## src/rtl/vga_timing_pkg.sv

```systemverilog
// 640x480@60 timing constants shared by the horizontal counter and the sync generator.
// Horizontal values are in clock ticks (2 per pixel); vertical values are in lines.
package vga_timing_pkg;

  localparam int H_W = 11;
  localparam int V_W = 10;

  typedef logic [H_W-1:0] hpos_t;
  typedef logic [V_W-1:0] vline_t;

  localparam hpos_t H_TOTAL      = 11'd1600;
  localparam hpos_t H_VISIBLE    = 11'd1280;
  localparam hpos_t H_SYNC_START = 11'd1312;
  localparam hpos_t H_SYNC_END   = 11'd1503;

  localparam vline_t V_TOTAL      = 10'd525;
  localparam vline_t V_VISIBLE    = 10'd480;
  localparam vline_t V_SYNC_START = 10'd490;
  localparam vline_t V_SYNC_END   = 10'd491;

  // Asserted level of hsync/vsync; 0 gives active-low sync pulses.
  localparam logic SYNC_POL = 1'b0;

endpackage

```

## src/rtl/vga_sync_gen_if.sv

```systemverilog
// Bundle between the horizontal counter side (master) and the sync generator (slave).
interface vga_sync_gen_if;
  import vga_timing_pkg::*;

  hpos_t  cntHorizontal;
  logic   vflag;
  vline_t cntVertical;
  logic   hsync;
  logic   vsync;
  logic   video_on;
  logic [9:0] pixel_x;
  vline_t pixel_y;
  logic   frame_start;

  modport master (
    output cntHorizontal, vflag,
    input  cntVertical, hsync, vsync, video_on, pixel_x, pixel_y, frame_start
  );

  modport slave (
    input  cntHorizontal, vflag,
    output cntVertical, hsync, vsync, video_on, pixel_x, pixel_y, frame_start
  );

endinterface

```

## src/rtl/vga_sync_gen_contadorvertical.sv

```systemverilog
// Mod-V_TOTAL line counter advanced by the end-of-line pulse; also exposes its
// next value so the decoder can see the new line in the same cycle as tick 0.
module contadorvertical
  import vga_timing_pkg::*;
#(
  parameter vline_t V_TOTAL = vga_timing_pkg::V_TOTAL
) (
  input  logic   Clk,
  input  logic   Reset_n,
  input  logic   en,
  output vline_t count,
  output vline_t count_next,
  output logic   wrap
);

  localparam vline_t V_LAST = V_TOTAL - 10'd1;

  logic at_last;

  assign at_last    = (count == V_LAST);
  assign count_next = at_last ? '0 : count + 10'd1;
  assign wrap       = en & at_last;

  always_ff @(posedge Clk or negedge Reset_n) begin
    if (!Reset_n) begin
      count <= '0;
    end else if (en) begin
      count <= count_next;
    end
  end

endmodule

```

## src/rtl/vga_sync_gen.sv

```systemverilog
// Vertical line tracking plus registered sync, blanking and pixel-coordinate decode
// for the 640x480@60 path, fed by the horizontal tick counter.
module vga_sync_gen
  import vga_timing_pkg::*;
#(
  parameter hpos_t  H_VISIBLE    = vga_timing_pkg::H_VISIBLE,
  parameter hpos_t  H_SYNC_START = vga_timing_pkg::H_SYNC_START,
  parameter hpos_t  H_SYNC_END   = vga_timing_pkg::H_SYNC_END,
  parameter vline_t V_TOTAL      = vga_timing_pkg::V_TOTAL,
  parameter vline_t V_VISIBLE    = vga_timing_pkg::V_VISIBLE,
  parameter vline_t V_SYNC_START = vga_timing_pkg::V_SYNC_START,
  parameter vline_t V_SYNC_END   = vga_timing_pkg::V_SYNC_END,
  parameter logic   SYNC_POL     = vga_timing_pkg::SYNC_POL
) (
  input  logic           Clk,
  input  logic           Reset_n,
  vga_sync_gen_if.slave  bus
);

  vline_t cnt_vertical;
  vline_t v_next;
  vline_t v_line;
  logic   wrap;

  contadorvertical #(
    .V_TOTAL (V_TOTAL)
  ) u_contadorvertical (
    .Clk        (Clk),
    .Reset_n    (Reset_n),
    .en         (bus.vflag),
    .count      (cnt_vertical),
    .count_next (v_next),
    .wrap       (wrap)
  );

  // The counter register lags the end-of-line pulse by a cycle; use its next value
  // on that cycle so tick 0 of a new line already decodes with the new line number.
  assign v_line = bus.vflag ? v_next : cnt_vertical;

  logic h_active;
  logic v_active;
  logic h_sync_on;
  logic v_sync_on;
  logic active;

  always_comb begin
    h_active  = (bus.cntHorizontal < H_VISIBLE);
    v_active  = (v_line < V_VISIBLE);
    h_sync_on = (bus.cntHorizontal >= H_SYNC_START) && (bus.cntHorizontal <= H_SYNC_END);
    v_sync_on = (v_line >= V_SYNC_START) && (v_line <= V_SYNC_END);
    active    = h_active & v_active;
  end

  // Stage p1: one register between (cntHorizontal, v_line) and every output.
  logic       hsync_p1;
  logic       vsync_p1;
  logic       video_on_p1;
  logic [9:0] pixel_x_p1;
  vline_t     pixel_y_p1;
  logic       frame_start_p1;

  always_ff @(posedge Clk or negedge Reset_n) begin
    if (!Reset_n) begin
      hsync_p1       <= ~SYNC_POL;
      vsync_p1       <= ~SYNC_POL;
      video_on_p1    <= 1'b0;
      pixel_x_p1     <= '0;
      pixel_y_p1     <= '0;
      frame_start_p1 <= 1'b0;
    end else begin
      hsync_p1       <= h_sync_on ? SYNC_POL : ~SYNC_POL;
      vsync_p1       <= v_sync_on ? SYNC_POL : ~SYNC_POL;
      video_on_p1    <= active;
      pixel_x_p1     <= active ? bus.cntHorizontal[H_W-1:1] : '0;
      pixel_y_p1     <= active ? v_line : '0;
      frame_start_p1 <= wrap;
    end
  end

  assign bus.cntVertical = cnt_vertical;
  assign bus.hsync       = hsync_p1;
  assign bus.vsync       = vsync_p1;
  assign bus.video_on    = video_on_p1;
  assign bus.pixel_x     = pixel_x_p1;
  assign bus.pixel_y     = pixel_y_p1;
  assign bus.frame_start = frame_start_p1;

endmodule

```

## src/flat_wrapper.sv

```systemverilog
// flat-port wrapper written by rule: the top's interface ports become plain ports
module vga_sync_gen_flat import vga_timing_pkg::*;
#(
  parameter hpos_t  H_VISIBLE    = vga_timing_pkg::H_VISIBLE,
  parameter hpos_t  H_SYNC_START = vga_timing_pkg::H_SYNC_START,
  parameter hpos_t  H_SYNC_END   = vga_timing_pkg::H_SYNC_END,
  parameter vline_t V_TOTAL      = vga_timing_pkg::V_TOTAL,
  parameter vline_t V_VISIBLE    = vga_timing_pkg::V_VISIBLE,
  parameter vline_t V_SYNC_START = vga_timing_pkg::V_SYNC_START,
  parameter vline_t V_SYNC_END   = vga_timing_pkg::V_SYNC_END,
  parameter logic   SYNC_POL     = vga_timing_pkg::SYNC_POL
)
  (Clk, Reset_n, bus_cntHorizontal, bus_vflag, bus_cntVertical, bus_hsync, bus_vsync, bus_video_on, bus_pixel_x, bus_pixel_y, bus_frame_start);
  vga_sync_gen_if bus_i ();
  input  logic Clk;
  input  logic Reset_n;
  input wire logic [$bits(bus_i.cntHorizontal)-1:0] bus_cntHorizontal;
  input wire logic [$bits(bus_i.vflag)-1:0] bus_vflag;
  output wire logic [$bits(bus_i.cntVertical)-1:0] bus_cntVertical;
  output wire logic [$bits(bus_i.hsync)-1:0] bus_hsync;
  output wire logic [$bits(bus_i.vsync)-1:0] bus_vsync;
  output wire logic [$bits(bus_i.video_on)-1:0] bus_video_on;
  output wire logic [$bits(bus_i.pixel_x)-1:0] bus_pixel_x;
  output wire logic [$bits(bus_i.pixel_y)-1:0] bus_pixel_y;
  output wire logic [$bits(bus_i.frame_start)-1:0] bus_frame_start;
  assign bus_i.cntHorizontal = bus_cntHorizontal;
  assign bus_i.vflag = bus_vflag;
  assign bus_cntVertical = bus_i.cntVertical;
  assign bus_hsync = bus_i.hsync;
  assign bus_vsync = bus_i.vsync;
  assign bus_video_on = bus_i.video_on;
  assign bus_pixel_x = bus_i.pixel_x;
  assign bus_pixel_y = bus_i.pixel_y;
  assign bus_frame_start = bus_i.frame_start;
  vga_sync_gen #(.H_VISIBLE(H_VISIBLE), .H_SYNC_START(H_SYNC_START), .H_SYNC_END(H_SYNC_END), .V_TOTAL(V_TOTAL), .V_VISIBLE(V_VISIBLE), .V_SYNC_START(V_SYNC_START), .V_SYNC_END(V_SYNC_END), .SYNC_POL(SYNC_POL)) u_core (.Clk(Clk), .Reset_n(Reset_n), .bus(bus_i));
endmodule
```

## config.mk

```make
export PLATFORM = ihp-sg13g2
export DESIGN_NAME = vga_sync_gen_flat
export DESIGN_NICKNAME = d
export VERILOG_FILES = /design/src/rtl/vga_timing_pkg.sv /design/src/rtl/vga_sync_gen_if.sv /design/src/rtl/vga_sync_gen_contadorvertical.sv /design/src/rtl/vga_sync_gen.sv /design/src/flat_wrapper.sv
export SDC_FILE = /design/constraint.sdc
export NUM_CORES = 1
export LEC_CHECK = 0
export CAP_MARGIN = 10
export CORE_MARGIN = 20
export CORE_UTILIZATION = 51
export CTS_CLUSTER_SIZE = 7
export DETAILED_ROUTE_END_ITERATION = 10
export DONT_BUFFER_PORTS = 1
export GPL_TIMING_DRIVEN = 0
export PLACE_DENSITY = 0.73
export SYNTH_ARGS = -nofsm -noshare
export SYNTH_HDL_FRONTEND = slang
export SYNTH_SLANG_ARGS = --single-unit
```

## constraint.sdc

```tcl
create_clock -name Clk -period 1.1 [get_ports Clk]
set_input_delay 0.11 -clock Clk [delete_from_list [all_inputs] [get_ports Clk]]
set_output_delay 0.11 -clock Clk [all_outputs]
set_load 0.01 [all_outputs]
```

# --- Yosys cells after proc, flatten, opt, wreduce, memory -nomap -nowiden ---
# Cells that the tools add are included.
totals:
  output_inout_bits: 34
  elab_cells: 25
  in_bits: 14
  register_bits: 34
classes:
  addsub: 1
  bitwise_logic: 2
  n_eq_ne: 1
  order_cmp: 6
  mux: 6
  n_reduce_logical: 2
ops:
  columns: ["cell", "count"]
  rows:
  - ["$mux W10", 4]
  - ["$ge A11 B11 Y1 const B", 1]
  - ["$le A11 B11 Y1 const B", 1]
  - ["$lt A11 B11 Y1 const B", 1]
  - ["$add A10 B1 Y10 const B", 1]
  - ["$eq A10 B10 Y1 const B", 1]
  - ["$ge A10 B9 Y1 const B", 1]
  - ["$le A10 B9 Y1 const B", 1]
  - ["$lt A10 B9 Y1 const B", 1]
  - ["$and A1 B1 Y1", 2]
  - ["$logic_and A1 B1 Y1", 2]
  - ["$mux W1", 2]

# --- Longest topological paths before layout ---
# Gate-level depths: netlist of run 1.
logic_depth:
  word_depth: 6
  mapped_depth: 7
  depth_no_buf: 6

# --- By module ---
# A second synthesis of run 1 with hierarchy kept.
unflattened:
  cells_unflattened: 170
  area_unflattened_um2: 2950.2
by_module_without_submodules:
  columns: ["mod", "seq_area_each_um2", "area_per_inst_um2", "n_inst", "cells_per_inst"]
  rows:
  - ["vga_sync_gen", 1126.7, 1821.6, 1, 102]
  - ["contadorvertical", 489.9, 1128.6, 1, 68]

# --- Worst setup path after synthesis of run 1 ---
# Ideal clock, no wire load.
synth_timing:
  kind: "flip-flop to flip-flop"
  startpoint: "register u_core.u_contadorvertical.count[3]"
  endpoint: "register u_core.pixel_x_p1[0], in the netlist u_core.bus.pixel_x[0]"
  period_less_slack_ns: 1.138
  setup_ns: 0.117
  arrival_ns: 1.021
  path_slack_ns: -0.038
  required_time_ns: 0.983
  path_buffers: 1
  path_stages_with_launch: 7
  path_cell_list: "dfrbpq_1 > nand4_1 > nor3_2 > xor2_1 > a21oi_2 > buf_8 > and2_1"
synth_via:
  elab_chain_cells: 6
  elab_cells_between_ends: 7
  classes_between: "add/sub: 1; order compare: 1; eq/ne: 1; mux: 3; bitwise: 1"
synth_lines:
  columns: ["item", "line_no", "source"]
  rows:
  - ["from (decl)", "vga_sync_gen_contadorvertical.sv:11", "output vline_t count,"]
  - ["from (signal assigned)", "vga_sync_gen_contadorvertical.sv:28", "count <= count_next;"]
  - ["$add A10 B1 Y10 / $eq A10 B10 Y1 (equally long branches)", "vga_sync_gen_contadorvertical.sv:21, vga_sync_gen_contadorvertical.sv:20", null]
  - ["$mux W10", "vga_sync_gen_contadorvertical.sv:21", "assign count_next = at_last ? '0 : count + 10'd1;"]
  - ["$mux W10 (*)", "vga_sync_gen.sv:38", "assign v_line = bus.vflag ? v_next : cnt_vertical;"]
  - ["$lt A10 B9 Y1 (*)", "vga_sync_gen.sv:48", "v_active = (v_line < V_VISIBLE);"]
  - ["$and A1 B1 Y1 (*)", "vga_sync_gen.sv:51", "active = h_active & v_active;"]
  - ["net u_core.active", "vga_sync_gen.sv:44", "logic active;"]
  - ["$mux W10 (*)", "vga_sync_gen.sv:74", "pixel_x_p1 <= active ? bus.cntHorizontal[H_W-1:1] : '0;"]
  - ["to (signal assigned)", "vga_sync_gen.sv:74", null]
  - ["to (decl)", "vga_sync_gen.sv:58", "logic [9:0] pixel_x_p1;"]
# Mark *: on every way through the listed nets, which the timed path passes. The rest lies on a longest branch.

# --- Worst setup path after layout of run 1 ---
layout_timing:
  startpoint: "register u_core.u_contadorvertical.count[3]"
  endpoint: "register u_core.pixel_x_p1[8], in the netlist u_core.bus.pixel_x[8]"
# Same word-level chain as after synthesis.

==> results of run 1 <==
area by class of cell:
| type | count | area share, % |
|---|---|---|
| inverter | 9 | 1.634 |
| sequential | 33 | 54.48 |
| clock inverter | 7 | 1.271 |
| clock buffer | 9 | 2.724 |
| buffer | 3 | 2.240 |
| timing repair buffer | 37 | 15.07 |
| multi-input combinational | 61 | 22.34 |
| tie | 1 | 0.2421 |
flip-flops by register name, summed over array words and instances (netlist names):
name,flops
u_core.bus.pixel_x,10
u_core.bus.vsync,1
u_core.bus.video_on,1
u_core.bus.hsync,1
u_core.bus.pixel_y,9
u_core.u_contadorvertical.count,10
u_core.bus.frame_start,1
Yosys cell counts:
master	instances	share of area (%)
and3_1	2	1.1
nand3_1	5	1.9
a21oi_2	1	0.62
and4_1	2	1.2
or4_1	1	0.62
xnor2_1	6	3.7
nor2_1	6	1.8
buf_8	1	1.0
buf_1	1	0.31
nor3_2	1	0.69
and2_1	19	7.3
o21ai_1	2	0.77
nor4_1	4	1.8
xor2_1	4	2.5
tielo	1	0.31
buf_4	1	0.62
inv_1	9	2.1
nor3_1	3	1.2
nand2_1	3	0.92
nand4_1	2	0.92
dfrbpq_1	33	69
final timing paths:
check | start | to | slack (ns) | cells past startpoint
worst max-delay path | u_core.u_contadorvertical.count[3] | u_core.bus.pixel_x[8] | -0.15 | 8
worst min-delay path | bus_cntHorizontal[8] | u_core.bus.pixel_x[7] | -0.04 | 1
worst max register to register | u_core.u_contadorvertical.count[3] | u_core.bus.pixel_x[8] | -0.15 | 8
worst min register to register | u_core.u_contadorvertical.count[7] | u_core.u_contadorvertical.count[7] | 0.35 | 1
max in group asynchronous | Reset_n | u_core.bus.frame_start | 0.07 | 4
min in group asynchronous | Reset_n | u_core.u_contadorvertical.count[9] | 0.48 | 2
power breakdown:
group          switching [mW]  total, mW  internal, mW
clock                   0.278      0.458         0.180
combinational           0.209      0.436         0.227
sequential              0.229       2.22          1.99
what timing repair did:
action | in CTS | in global routing
pin swaps | 11 | 8
setup endpoints to repair | 18 | 23
endpoints found under the hold margin | 44 | 1
setup buffers | 13 | 11
resized for setup | 13 | 13
metal layers:
metal	routed length, microns	vias up	GRT usage (%)
Metal1	-	475	-
Metal2	2611	413	15.46
Metal3	1881	31	8.161
Metal4	246	0	0.3435
Metal5	0	-	0
logic make-up (layout without fill, tap and decap cells):
logic type / after synthesis / in the layout / synth area share, %
and+or+nand+nor: 48 / 48 / 19.55
DFF: 33 / 33 / 68.59
buffers and inverters: 12 / 65 / 4.003
xor gates and xnor gates: 10 / 10 / 6.159
AOI/OAI and AO/OA: 3 / 3 / 1.386
other: 1 / 1 / 0.3079
==> metrics, run 1 <==
outcome finished with violations; failing checks hold timing, setup timing; global route overflow 0; Nets around 170; endpoints failing setup 23; Net Count, Synth around 120; worst slew pin tran between 0.2 and 0.25 ns; Routed WL per cell 29.62 microns; final worst slack -0.1495 ns; max-slew violations 0; CTS tree built; Die Y approximately 110 microns; Post-DP Area ~0.0024 sq mm; Fill cells between 150 and 200; P&R area growth vs syn 27.17%; CP cell instances nand4_1, nor3_2, xor2_1, a21oi_2, buf_8, buf_16, buf_16, and2_1; Routed Antenna Nets 0; Tmin final around 1.2 ns; Synth Instances approximately 110; Synth cell types 21; largest net degree at the start of global routing 34; total negative slack -2.475 ns; area of the multi-input gates 669.5 sq um; most frequent cells in the layout dfrbpq_1 (24), and2_1 (18), buf_1 (17); Max-Cap Viols 0; sequential-to-total area share from yosys stat between 60 and 70%; Total GRT Usage under 10%; Ports 48; Die X around 110 microns; smallest hold slack -0.03629 ns; number of tapcells 0; Port Buffers 0; vias per cell 5.744; CP max-delay cell dfrbpq_2; final instance area approximately 0.003 sq mm; critical path's top delay family simple AND/OR/NAND/NOR gates; Max Clk Rate roughly 0.80 GHz; Tcrit/Tclk final 113.6%; Crit Path Max Fanout 8; Initial DRC Count 57; die area about 0.012 sq mm; Max VDD drop around 0.0067 V; Syn. warnings 1; crit end category register; Worst Path Required approximately 1.2 ns; pwr dens around 1000 mW/mm^2; dpl ws -0.4435 ns; gpl congestion ~0.5; Finished Layout Cells 160; Residual DRC 0; Clock Tree Root buf_2; Largest stage delay, worst path between 0.2 and 0.3 ns; Buf/Inv on CP 3; Layout Utilization roughly 70%; Syn Area/Cell roughly 22 sq um; cts hold-fix bufs 11; Site Rows 17; crit path kind register to register; endpoints failing hold 1; htree depth 3; Final Power ~3.1 mW; element type at the critical path start register; Slew headroom between 90% and 100%; TritonRoute pass-1 iters 4; initial antenna violation count 0; cell mode on critical path buf_16; core area ~0.0043 sq mm; commonest non-fill, non-tap cell in the layout dfrbpq_1; max-fanout violation count 0; Leak ~110 nW; placed insts 109; synthesized flop and latch total 33; Reg area ~0.0016 sq mm; clock transition at the registers of the reported paths 0.05 ns; skew final a little over 0.007 ns; unrepaired setup endpoints after global routing true; Clk Latency, worst-skew pair 0.24 ns; Worst EP arrival roughly 1.4 ns; CTS max path bufs 2; DR vias 919; global-route wire length before repair about 6.5 mm; cell area after synthesis roughly 0.0024 sq mm; Antenna Cells 0; vias in the first global route between 800 and 900; # clock sinks 33; Hold Path Class input pin to register; routed wire length 4.739 mm; Initial Util 54.19%; total CTS buffers 9; ratio of cells with drive above 1 in the final layout approximately 23%; dpl hpwl just under 3 mm
(Power assumes the default switching activity.)
==> inputs of run 2 (changes only) <==
--- a/config.mk
+++ b/config.mk
@@ -13,6 +13,7 @@
 export DONT_BUFFER_PORTS = 1
 export GPL_TIMING_DRIVEN = 0
 export PLACE_DENSITY = 0.73
+export SETUP_SLACK_MARGIN = 0.15
 export SYNTH_ARGS = -nofsm -noshare
 export SYNTH_HDL_FRONTEND = slang
 export SYNTH_SLANG_ARGS = --single-unit
==> run 2 against run 1 <==
The run ends with setup timing unresolved. Critical path depth increased by 4. Global-route usage fell by 0.17 points. Routed wire length is 0.53% lower. Non-clock buffer count rose by 2. Fmax decreased by 11%. Worst setup slack lost 0.15 ns. Total power shrank 0.79%. Final cell count is 1.3% higher. Sequential power barely moved. Clock power shrank 1%. Clock skew is 0.0016 ns lower. Combinational power decreased by 4%. Largest cell class unchanged. Largest power group unchanged.
==> metrics, run 2 (synthesis results as in run 1) <==
Worst Path Required 1.22 ns (was 1.23 ns); htree depth 3 (unchanged); Max VDD drop 0.006729 V (was 0.006675 V); min-delay src bus_vflag (was bus_cntHorizontal[8]); hold endpoint u_core.bus.pixel_y[0] (was u_core.bus.pixel_x[7]); vias per cell 5.679 (was 5.744); TritonRoute pass-1 iters 5 (was 4); Residual DRC 0 (unchanged); Leak 103.6 nW (was 106.8 nW); Hold Path Class input pin to register (unchanged); global route overflow 0 (unchanged); DRT Metal2 WL 2.825 mm (was 2.611 mm); clock transition at the registers of the reported paths 0.06 ns (was 0.05 ns); reg2reg start u_core.u_contadorvertical.count[5] (was u_core.u_contadorvertical.count[3]); Internal Pwr Total 2.392 mW (was 2.399 mW); Post-DP Area 0.002382 sq mm (was 0.002379 sq mm); Max-Cap Viols 0 (unchanged); Worst EP arrival 1.52 ns (was 1.38 ns); Tmin final 1.400 ns (was 1.249 ns); Antenna Cells 0 (unchanged); final worst slack -0.2996 ns (was -0.1495 ns); placed insts 109 (unchanged); Total GRT Usage 5.581% (was 5.748%); Die X 108.0 microns (unchanged); Initial DRC Count 57 (unchanged); # clock sinks 33 (unchanged); crit path kind register to register (unchanged); vias in the first global route 891 (was 870); Initial Util 54.19% (unchanged); Slew headroom 91.33% (was 91.31%); worst slew pin tran 0.2173 ns (was 0.2179 ns); skew final 0.005587 ns (was 0.007229 ns); largest net degree at the start of global routing 34 (unchanged); Site Rows 17 (unchanged); Fill cells 191 (was 192); P&R area growth vs syn 29.02% (was 27.17%); Routed WL per cell 29.10 microns (was 29.62 microns); commonest non-fill, non-tap cell in the layout dfrbpq_1 (unchanged); dpl ws -0.4241 ns (was -0.4435 ns); Crit Path Max Fanout 6 (was 8); Ports 48 (unchanged); Comb pwr share 13.5% (was 14.0%); initial antenna violation count 0 (unchanged); Die Y 108.0 microns (unchanged); number of tapcells 0 (unchanged); element type at the critical path start register (unchanged); unrepaired setup endpoints after global routing true (unchanged); reg2reg end u_core.bus.pixel_y[7] (was u_core.bus.pixel_x[8]); Sequential Power Share 71.8% (was 71.3%); CTS tree built (unchanged); DR WL Metal3 1.757 mm (was 1.881 mm); Reg area 0.001631 sq mm (was 0.001633 sq mm); Tcrit/Tclk final 127.2% (was 113.6%); total negative slack -4.484 ns (was -2.475 ns); failing checks setup timing (was hold timing, setup timing); r2r setup slk -0.30 ns (was -0.15 ns); most frequent cells in the layout dfrbpq_1 (25), buf_1 (19), and2_1 (18) (was dfrbpq_1 (24), and2_1 (18), buf_1 (17)); die area 0.01166 sq mm (unchanged); CTS max path bufs 2 (unchanged); endpoints failing hold 0 (was 1); Finished Layout Cells 162 (was 160); global-route wire length before repair 6.379 mm (was 6.530 mm); sw power 0.6993 mW (was 0.7164 mW); Switching Fraction 22.62% (was 22.99%); area of the multi-input gates 669.5 sq um (unchanged); DR vias 920 (was 919); Clock Tree Root buf_2 (unchanged); Port Buffers 0 (unchanged); final instance area 0.003041 sq mm (was 0.002997 sq mm); Max Clk Rate 0.7145 GHz (was 0.8003 GHz); core area 0.004349 sq mm (unchanged); max-fanout violation count 0 (unchanged); routed wire length 4.714 mm (was 4.739 mm); max-slew violations 0 (unchanged); clock network power share 14.7% (about the same); worst hold stages 2 (was 1); endpoints failing setup 25 (was 23); routed wl Metal4 131 microns (was 246 microns); dpl hpwl 2.954 mm (was 2.935 mm); crit end category register (unchanged); worst r2r path cells 12 (was 8); Clk Latency, worst-skew pair 0.23 ns (was 0.24 ns); gpl congestion 0.5036 (was 0.5012); outcome finished with violations (unchanged); Layout Utilization 69.92% (was 68.92%); Nets 171 (was 169); total CTS buffers 9 (unchanged); Routed Antenna Nets 0 (unchanged); ratio of cells with drive above 1 in the final layout 22.22% (was 23.13%); pwr dens 1016 mW/mm^2 (was 1039 mW/mm^2)
[run 2: power groups by stage]
stage / clock network, mW / registers [mW] / logic [mW]
floorplan: 0 / 2.17 / 0.241
global placement: 0 / 2.24 / 0.277
detailed placement: 0 / 2.25 / 0.287
global route: 0.518 / 2.25 / 0.467
finish: 0.453 / 2.22 / 0.419
CTS: 0.460 / 2.23 / 0.392
[run 2: what timing repair did]
item                       CTS  global route
hold buffers                12             0
hold endpoints to repair    44             0
setup buffers               17             3
pin swaps                    8             9
setup endpoints to repair   24            36
gates cloned                 0             0
gates resized for setup     15            10
[run 2: per-stage QoR]
step                hold WS (ns)  power (mW)
detailed placement        0.1764       2.537
global placement          0.1753       2.518
global route            0.009603       3.235
floorplan                 0.1707       2.415
finish                   0.04444       3.091
CTS                      0.02343       3.081
[run 2: layout make-up]
type / count / share of cell area (%)
Multi-Input combinational cell: 61 / 22.02
Sequential cell: 33 / 53.64
Inverter: 9 / 1.671
Tie cell: 1 / 0.2387
Buffer: 3 / 2.208
Clock inverter: 7 / 1.253
Clock buffer: 9 / 2.685
Timing Repair Buffer: 39 / 16.29
[run 2: worst max-delay path, cell delays in order, from the launching register on]
cell and delay, ns:
dfrbpq_2 0.25, nand4_1 0.15, buf_1 0.10, buf_2 0.08, buf_1 0.06, buf_1 0.07, buf_1 0.08, buf_2 0.08
nor2_2 0.07, buf_1 0.10, nand2_2 0.06, xnor2_1 0.09, and2_1 0.10
[run 2: how the worst max path moves through the flow]
| stage | startpoint | endpoint | slack [ns] | cells past startpoint |
|---|---|---|---|---|
| after floorplan | u_core.u_contadorvertical.count[5] | u_core.bus.pixel_x[0] | 0.02 | 6 |
| after global placement | u_core.u_contadorvertical.count[5] | u_core.bus.pixel_x[7] | -0.15 | 6 |
| after detailed placement | u_core.u_contadorvertical.count[6] | u_core.bus.pixel_x[1] | -0.42 | 8 |
| after CTS | u_core.u_contadorvertical.count[3] | u_core.bus.pixel_y[3] | -0.22 | 10 |
| after global routing | u_core.u_contadorvertical.count[5] | u_core.bus.pixel_y[7] | -0.40 | 12 |
| final | u_core.u_contadorvertical.count[5] | u_core.bus.pixel_y[7] | -0.30 | 12 |
[run 2: metal layers]
metal | vias up | GRT usage (%) | part of all wire (%)
Metal5 | - | 0 | 0
Metal4 | 0 | 0 | 2.8
Metal3 | 27 | 7.578 | 37
Metal2 | 414 | 15.80 | 60
Metal1 | 479 | - | -
==> inputs of run 3 (changes only) <==
--- a/config.mk
+++ b/config.mk
@@ -5,6 +5,7 @@
 export SDC_FILE = /design/constraint.sdc
 export NUM_CORES = 1
 export LEC_CHECK = 0
+export ABC_AREA = 1
 export CAP_MARGIN = 10
 export CORE_MARGIN = 20
 export CORE_UTILIZATION = 51
@@ -12,7 +13,7 @@
 export DETAILED_ROUTE_END_ITERATION = 10
 export DONT_BUFFER_PORTS = 1
 export GPL_TIMING_DRIVEN = 0
-export PLACE_DENSITY = 0.73
+export PLACE_DENSITY = 0.72
 export SETUP_SLACK_MARGIN = 0.15
 export SYNTH_ARGS = -nofsm -noshare
 export SYNTH_HDL_FRONTEND = slang
==> run 3 against run 2 <==
The flow still finishes with violations (setup timing). Non-clock buffer count is 18 higher. Clock skew down 0.00055 ns. Final area rose by 18%. Via count up 22%. Combinational power increased by 100%. Sequential cell count is the same. Critical path depth increased by 1. Area after synthesis increased by 13%. Sequential share of layout area is 8.4 points lower. Largest cell class unchanged. Highest routed layer is now Metal5.
==> metrics, run 3 <==
outcome finished with violations (unchanged); failing checks setup timing (unchanged); P&R area growth vs syn 35.31% (was 29.02%); pwr dens 995.6 mW/mm^2 (was 1016 mW/mm^2); Max VDD drop 0.005409 V (was 0.006729 V); Site Rows 18 (was 17); Residual DRC 0 (unchanged); Worst Path Required 1.19 ns (was 1.22 ns); worst slew pin tran 0.2312 ns (was 0.2173 ns); cell area after synthesis 0.002656 sq mm (was 0.002357 sq mm); GR Metal3 Demand/Resource 9.241% (was 7.578%); global route overflow 0 (unchanged); Reg area 0.001628 sq mm (was 0.001631 sq mm); Syn. warnings 1 (unchanged); CTS tree built (unchanged); unrepaired setup endpoints after global routing true (unchanged); core area 0.004899 sq mm (was 0.004349 sq mm); share of the synthesized area in the top cell type 60.86% (was 68.59%); Antenna Cells 0 (unchanged); DR vias 1121 (was 920); total CTS buffers 9 (unchanged); largest net degree at the start of global routing 19 (was 34); die area 0.01258 sq mm (was 0.01166 sq mm); routed wire length 5.312 mm (was 4.714 mm); Routed WL per cell 25.91 microns (was 29.10 microns); top-count cell post-synth dfrbpq_1 (unchanged); endpoints failing setup 25 (unchanged); Crit Path Max Fanout 5 (was 6); CP cell instances nand2_2, nor3_2, nand2_2, nor2_2, nand3_1, xnor2_1, buf_1, buf_1, buf_1, buf_1, buf_2, inv_2, nor3_2 (was nand4_1, buf_1, buf_2, buf_1, buf_1, buf_1, buf_2, nor2_2, buf_1, nand2_2, xnor2_1, and2_1); reg2reg start u_core.u_contadorvertical.count[1] (was u_core.u_contadorvertical.count[5]); Worst EP arrival 1.49 ns (was 1.52 ns); Die Y 112.2 microns (was 108.0 microns); Syn Area/Cell 19.82 sq um (was 22.03 sq um); Synth cell types 24 (was 21); vias per cell 5.468 (was 5.679); dpl hpwl 3.249 mm (was 2.954 mm); ratio of cells with drive above 1 in the final layout 33.66% (was 22.22%); DRT Metal2 WL 2.775 mm (was 2.825 mm); Synth Flop Type dfrbpq_1 (unchanged); total negative slack -6.438 ns (was -4.484 ns); Tmin final 1.403 ns (was 1.400 ns); Yosys top cell by area dfrbpq_1 (unchanged); Final Power 3.579 mW (was 3.091 mW); critical path's top delay family simple AND/OR/NAND/NOR gates (was buffers and inverters); commonest non-fill, non-tap cell in the layout inv_1 (was dfrbpq_1); Max Clk Rate 0.7129 GHz (was 0.7145 GHz); min-delay src bus_vflag (unchanged); Routed Antenna Nets 0 (unchanged); Max-Cap Viols 0 (unchanged); reg2reg end u_core.bus.pixel_y[7] (unchanged); GR Util Metal2 15.17% (was 15.80%); GRT busiest layer Metal2 (unchanged); Port Buffers 0 (unchanged); Synth Instances 134 (was 107); hold endpoint u_core.u_contadorvertical.count[0] (was u_core.bus.pixel_y[0]); number of tapcells 0 (unchanged); routed wl Metal4 180 microns (was 131 microns); Initial Util 54.22% (was 54.19%); Net Count, Synth 148 (was 121); Leak 111.5 nW (was 103.6 nW); cell mode on critical path buf_1 (unchanged); CP max-delay cell dfrbpq_2 (unchanged); xor and xnor area share after synthesis 2.732% (was 6.159%); Die X 112.2 microns (was 108.0 microns); Slew headroom 90.78% (was 91.33%); worst r2r path cells 13 (was 12); TritonRoute pass-1 iters 4 (was 5); skew final 0.005039 ns (was 0.005587 ns); worst hold stages 3 (was 2); Ports 48 (unchanged); gpl congestion 0.5077 (was 0.5036); Fill cells 204 (was 191); clock transition at the registers of the reported paths 0.04 ns (was 0.06 ns); Clk Latency, worst-skew pair 0.22 ns (was 0.23 ns); max-slew violations 0 (unchanged); htree depth 3 (unchanged); initial antenna violation count 0 (unchanged); area of the multi-input gates 776.6 sq um (was 669.5 sq um); Clock Tree Root buf_4 (was buf_2); Buf/Inv on CP 6 (was 7); max-fanout violation count 0 (unchanged); Hold Path Class input pin to register (unchanged); r2r setup slk -0.30 ns (about the same); synth cell count leaders dfrbpq_1 (33), inv_1 (31), nor3_2 (21) (was dfrbpq_1 (33), and2_1 (19), inv_1 (9)); element type at the critical path start register (unchanged); Tcrit/Tclk final 127.5% (was 127.2%); post-synthesis mux area share 0% (unchanged); sequential-to-total area share from yosys stat 60.86% (was 68.59%); synthesized flop and latch total 33 (unchanged); largest family of logic cells by synthesized area simple AND/OR/NAND/NOR gates (unchanged); Initial DRC Count 94 (was 57); Compound-Gate Fraction of Synth Area 1.433% (was 1.386%); endpoints failing hold 0 (unchanged); Nets 214 (was 171); global-route wire length before repair 7.588 mm (was 6.379 mm); CTS max path bufs 2 (unchanged); post-synthesis simple-gate area fraction 24.25% (was 19.55%); grt Metal4 use 0.03890% (was 0%); crit end category register (unchanged); DR WL Metal3 2.350 mm (was 1.757 mm); # clock sinks 33 (unchanged); Synth area leaders dfrbpq_1 (61%), nor3_2 (13%), inv_1 (6.4%) (was dfrbpq_1 (69%), and2_1 (7.3%), xnor2_1 (3.7%)); most frequent cells in the layout inv_1 (35), buf_1 (29), dfrbpq_1 (27) (was dfrbpq_1 (25), buf_1 (19), and2_1 (18)); vias in the first global route 1099 (was 891); Total GRT Usage 5.919% (was 5.581%); Largest stage delay, worst path 0.23 ns (was 0.25 ns); crit path kind register to register (unchanged); final worst slack -0.3027 ns (was -0.2996 ns)
## run 3: changes by cell type after synthesis, moves of 3 or more
cell,delta
and2_1,-18
buf_8,+3
inv_1,+22
nand2_1,+4
nand2_2,+4
nor3_2,+20
nor4_1,-3
xor2_1,-3
## run 3: worst max-delay path by stage
stage | cells past startpoint | endpoint | from | slack (ns)
CTS | 13 | u_core.bus.pixel_y[7] | u_core.u_contadorvertical.count[0] | -0.28
global route | 13 | u_core.bus.pixel_y[7] | u_core.u_contadorvertical.count[1] | -0.43
detailed placement | 10 | u_core.bus.pixel_y[8] | u_core.u_contadorvertical.count[0] | -0.56
finish | 13 | u_core.bus.pixel_y[7] | u_core.u_contadorvertical.count[1] | -0.30
floorplan | 9 | u_core.bus.pixel_y[5] | u_core.u_contadorvertical.count[1] | -0.16
global placement | 9 | u_core.bus.pixel_y[5] | u_core.u_contadorvertical.count[0] | -0.30
## run 3: logic make-up (layout without fill, tap and decap cells)
| group | after synthesis | after routing |
|---|---|---|
| AOI/OAI and AO/OA | 4 | 4 |
| xor gates and xnor gates | 5 | 5 |
| buffers and inverters | 37 | 108 |
| DFF | 33 | 33 |
| other | 1 | 1 |
| and+or+nand+nor | 54 | 54 |
## run 3: through the flow
stage / cells / utilization, % / area, sq um / setup slack, ns / hold WS, ns
after floorplan: 134 / - / 2671 / -0.1631 / 0.2061
after global placement: 134 / 54.52 / 2671 / -0.3019 / 0.2108
after detailed placement: 138 / 55.11 / 2700 / -0.5620 / 0.2095
after CTS: 192 / 70.59 / 3458 / -0.2786 / 0.0001892
after global routing: 205 / 73.37 / 3594 / -0.4323 / 0.05960
final: 205 / 73.37 / 3594 / -0.3027 / 0.06037
## run 3: power breakdown
| part | total [mW] | internal [mW] | switching (mW) |
|---|---|---|---|
| logic | 0.837 | 0.445 | 0.392 |
| clock network | 0.608 | 0.318 | 0.290 |
| registers | 2.13 | 1.94 | 0.197 |
| total | 3.58 | 2.70 | 0.879 |
## run 3: worst min-delay path, cell delays in order
cell and delay, ns:
xor2_1 0.05, nand2_1 0.06, inv_1 0.03
## run 3: timing repair
item,in CTS,in global routing
hold buffers,11,2
resized for setup,27,10
setup endpoints to repair,28,28
pin swaps,24,5
hold endpoints to repair,27,2
setup buffers,27,6
## run 3: layer usage
metal | share of wire, % | vias up
Metal5 | 0.094 | -
Metal4 | 3.4 | 2
Metal3 | 44 | 32
Metal1 | - | 585
Metal2 | 52 | 502
## run 3: final cells by class
class                      instances  area share, %
buffer                             5          2.827
clock buffer                       9          3.635
clock inverter                     7          1.060
inverter                          32          5.048
multi-input combinational         63          21.61
sequential                        33          45.28
tie                                1         0.2019
timing repair buffer              55          20.34
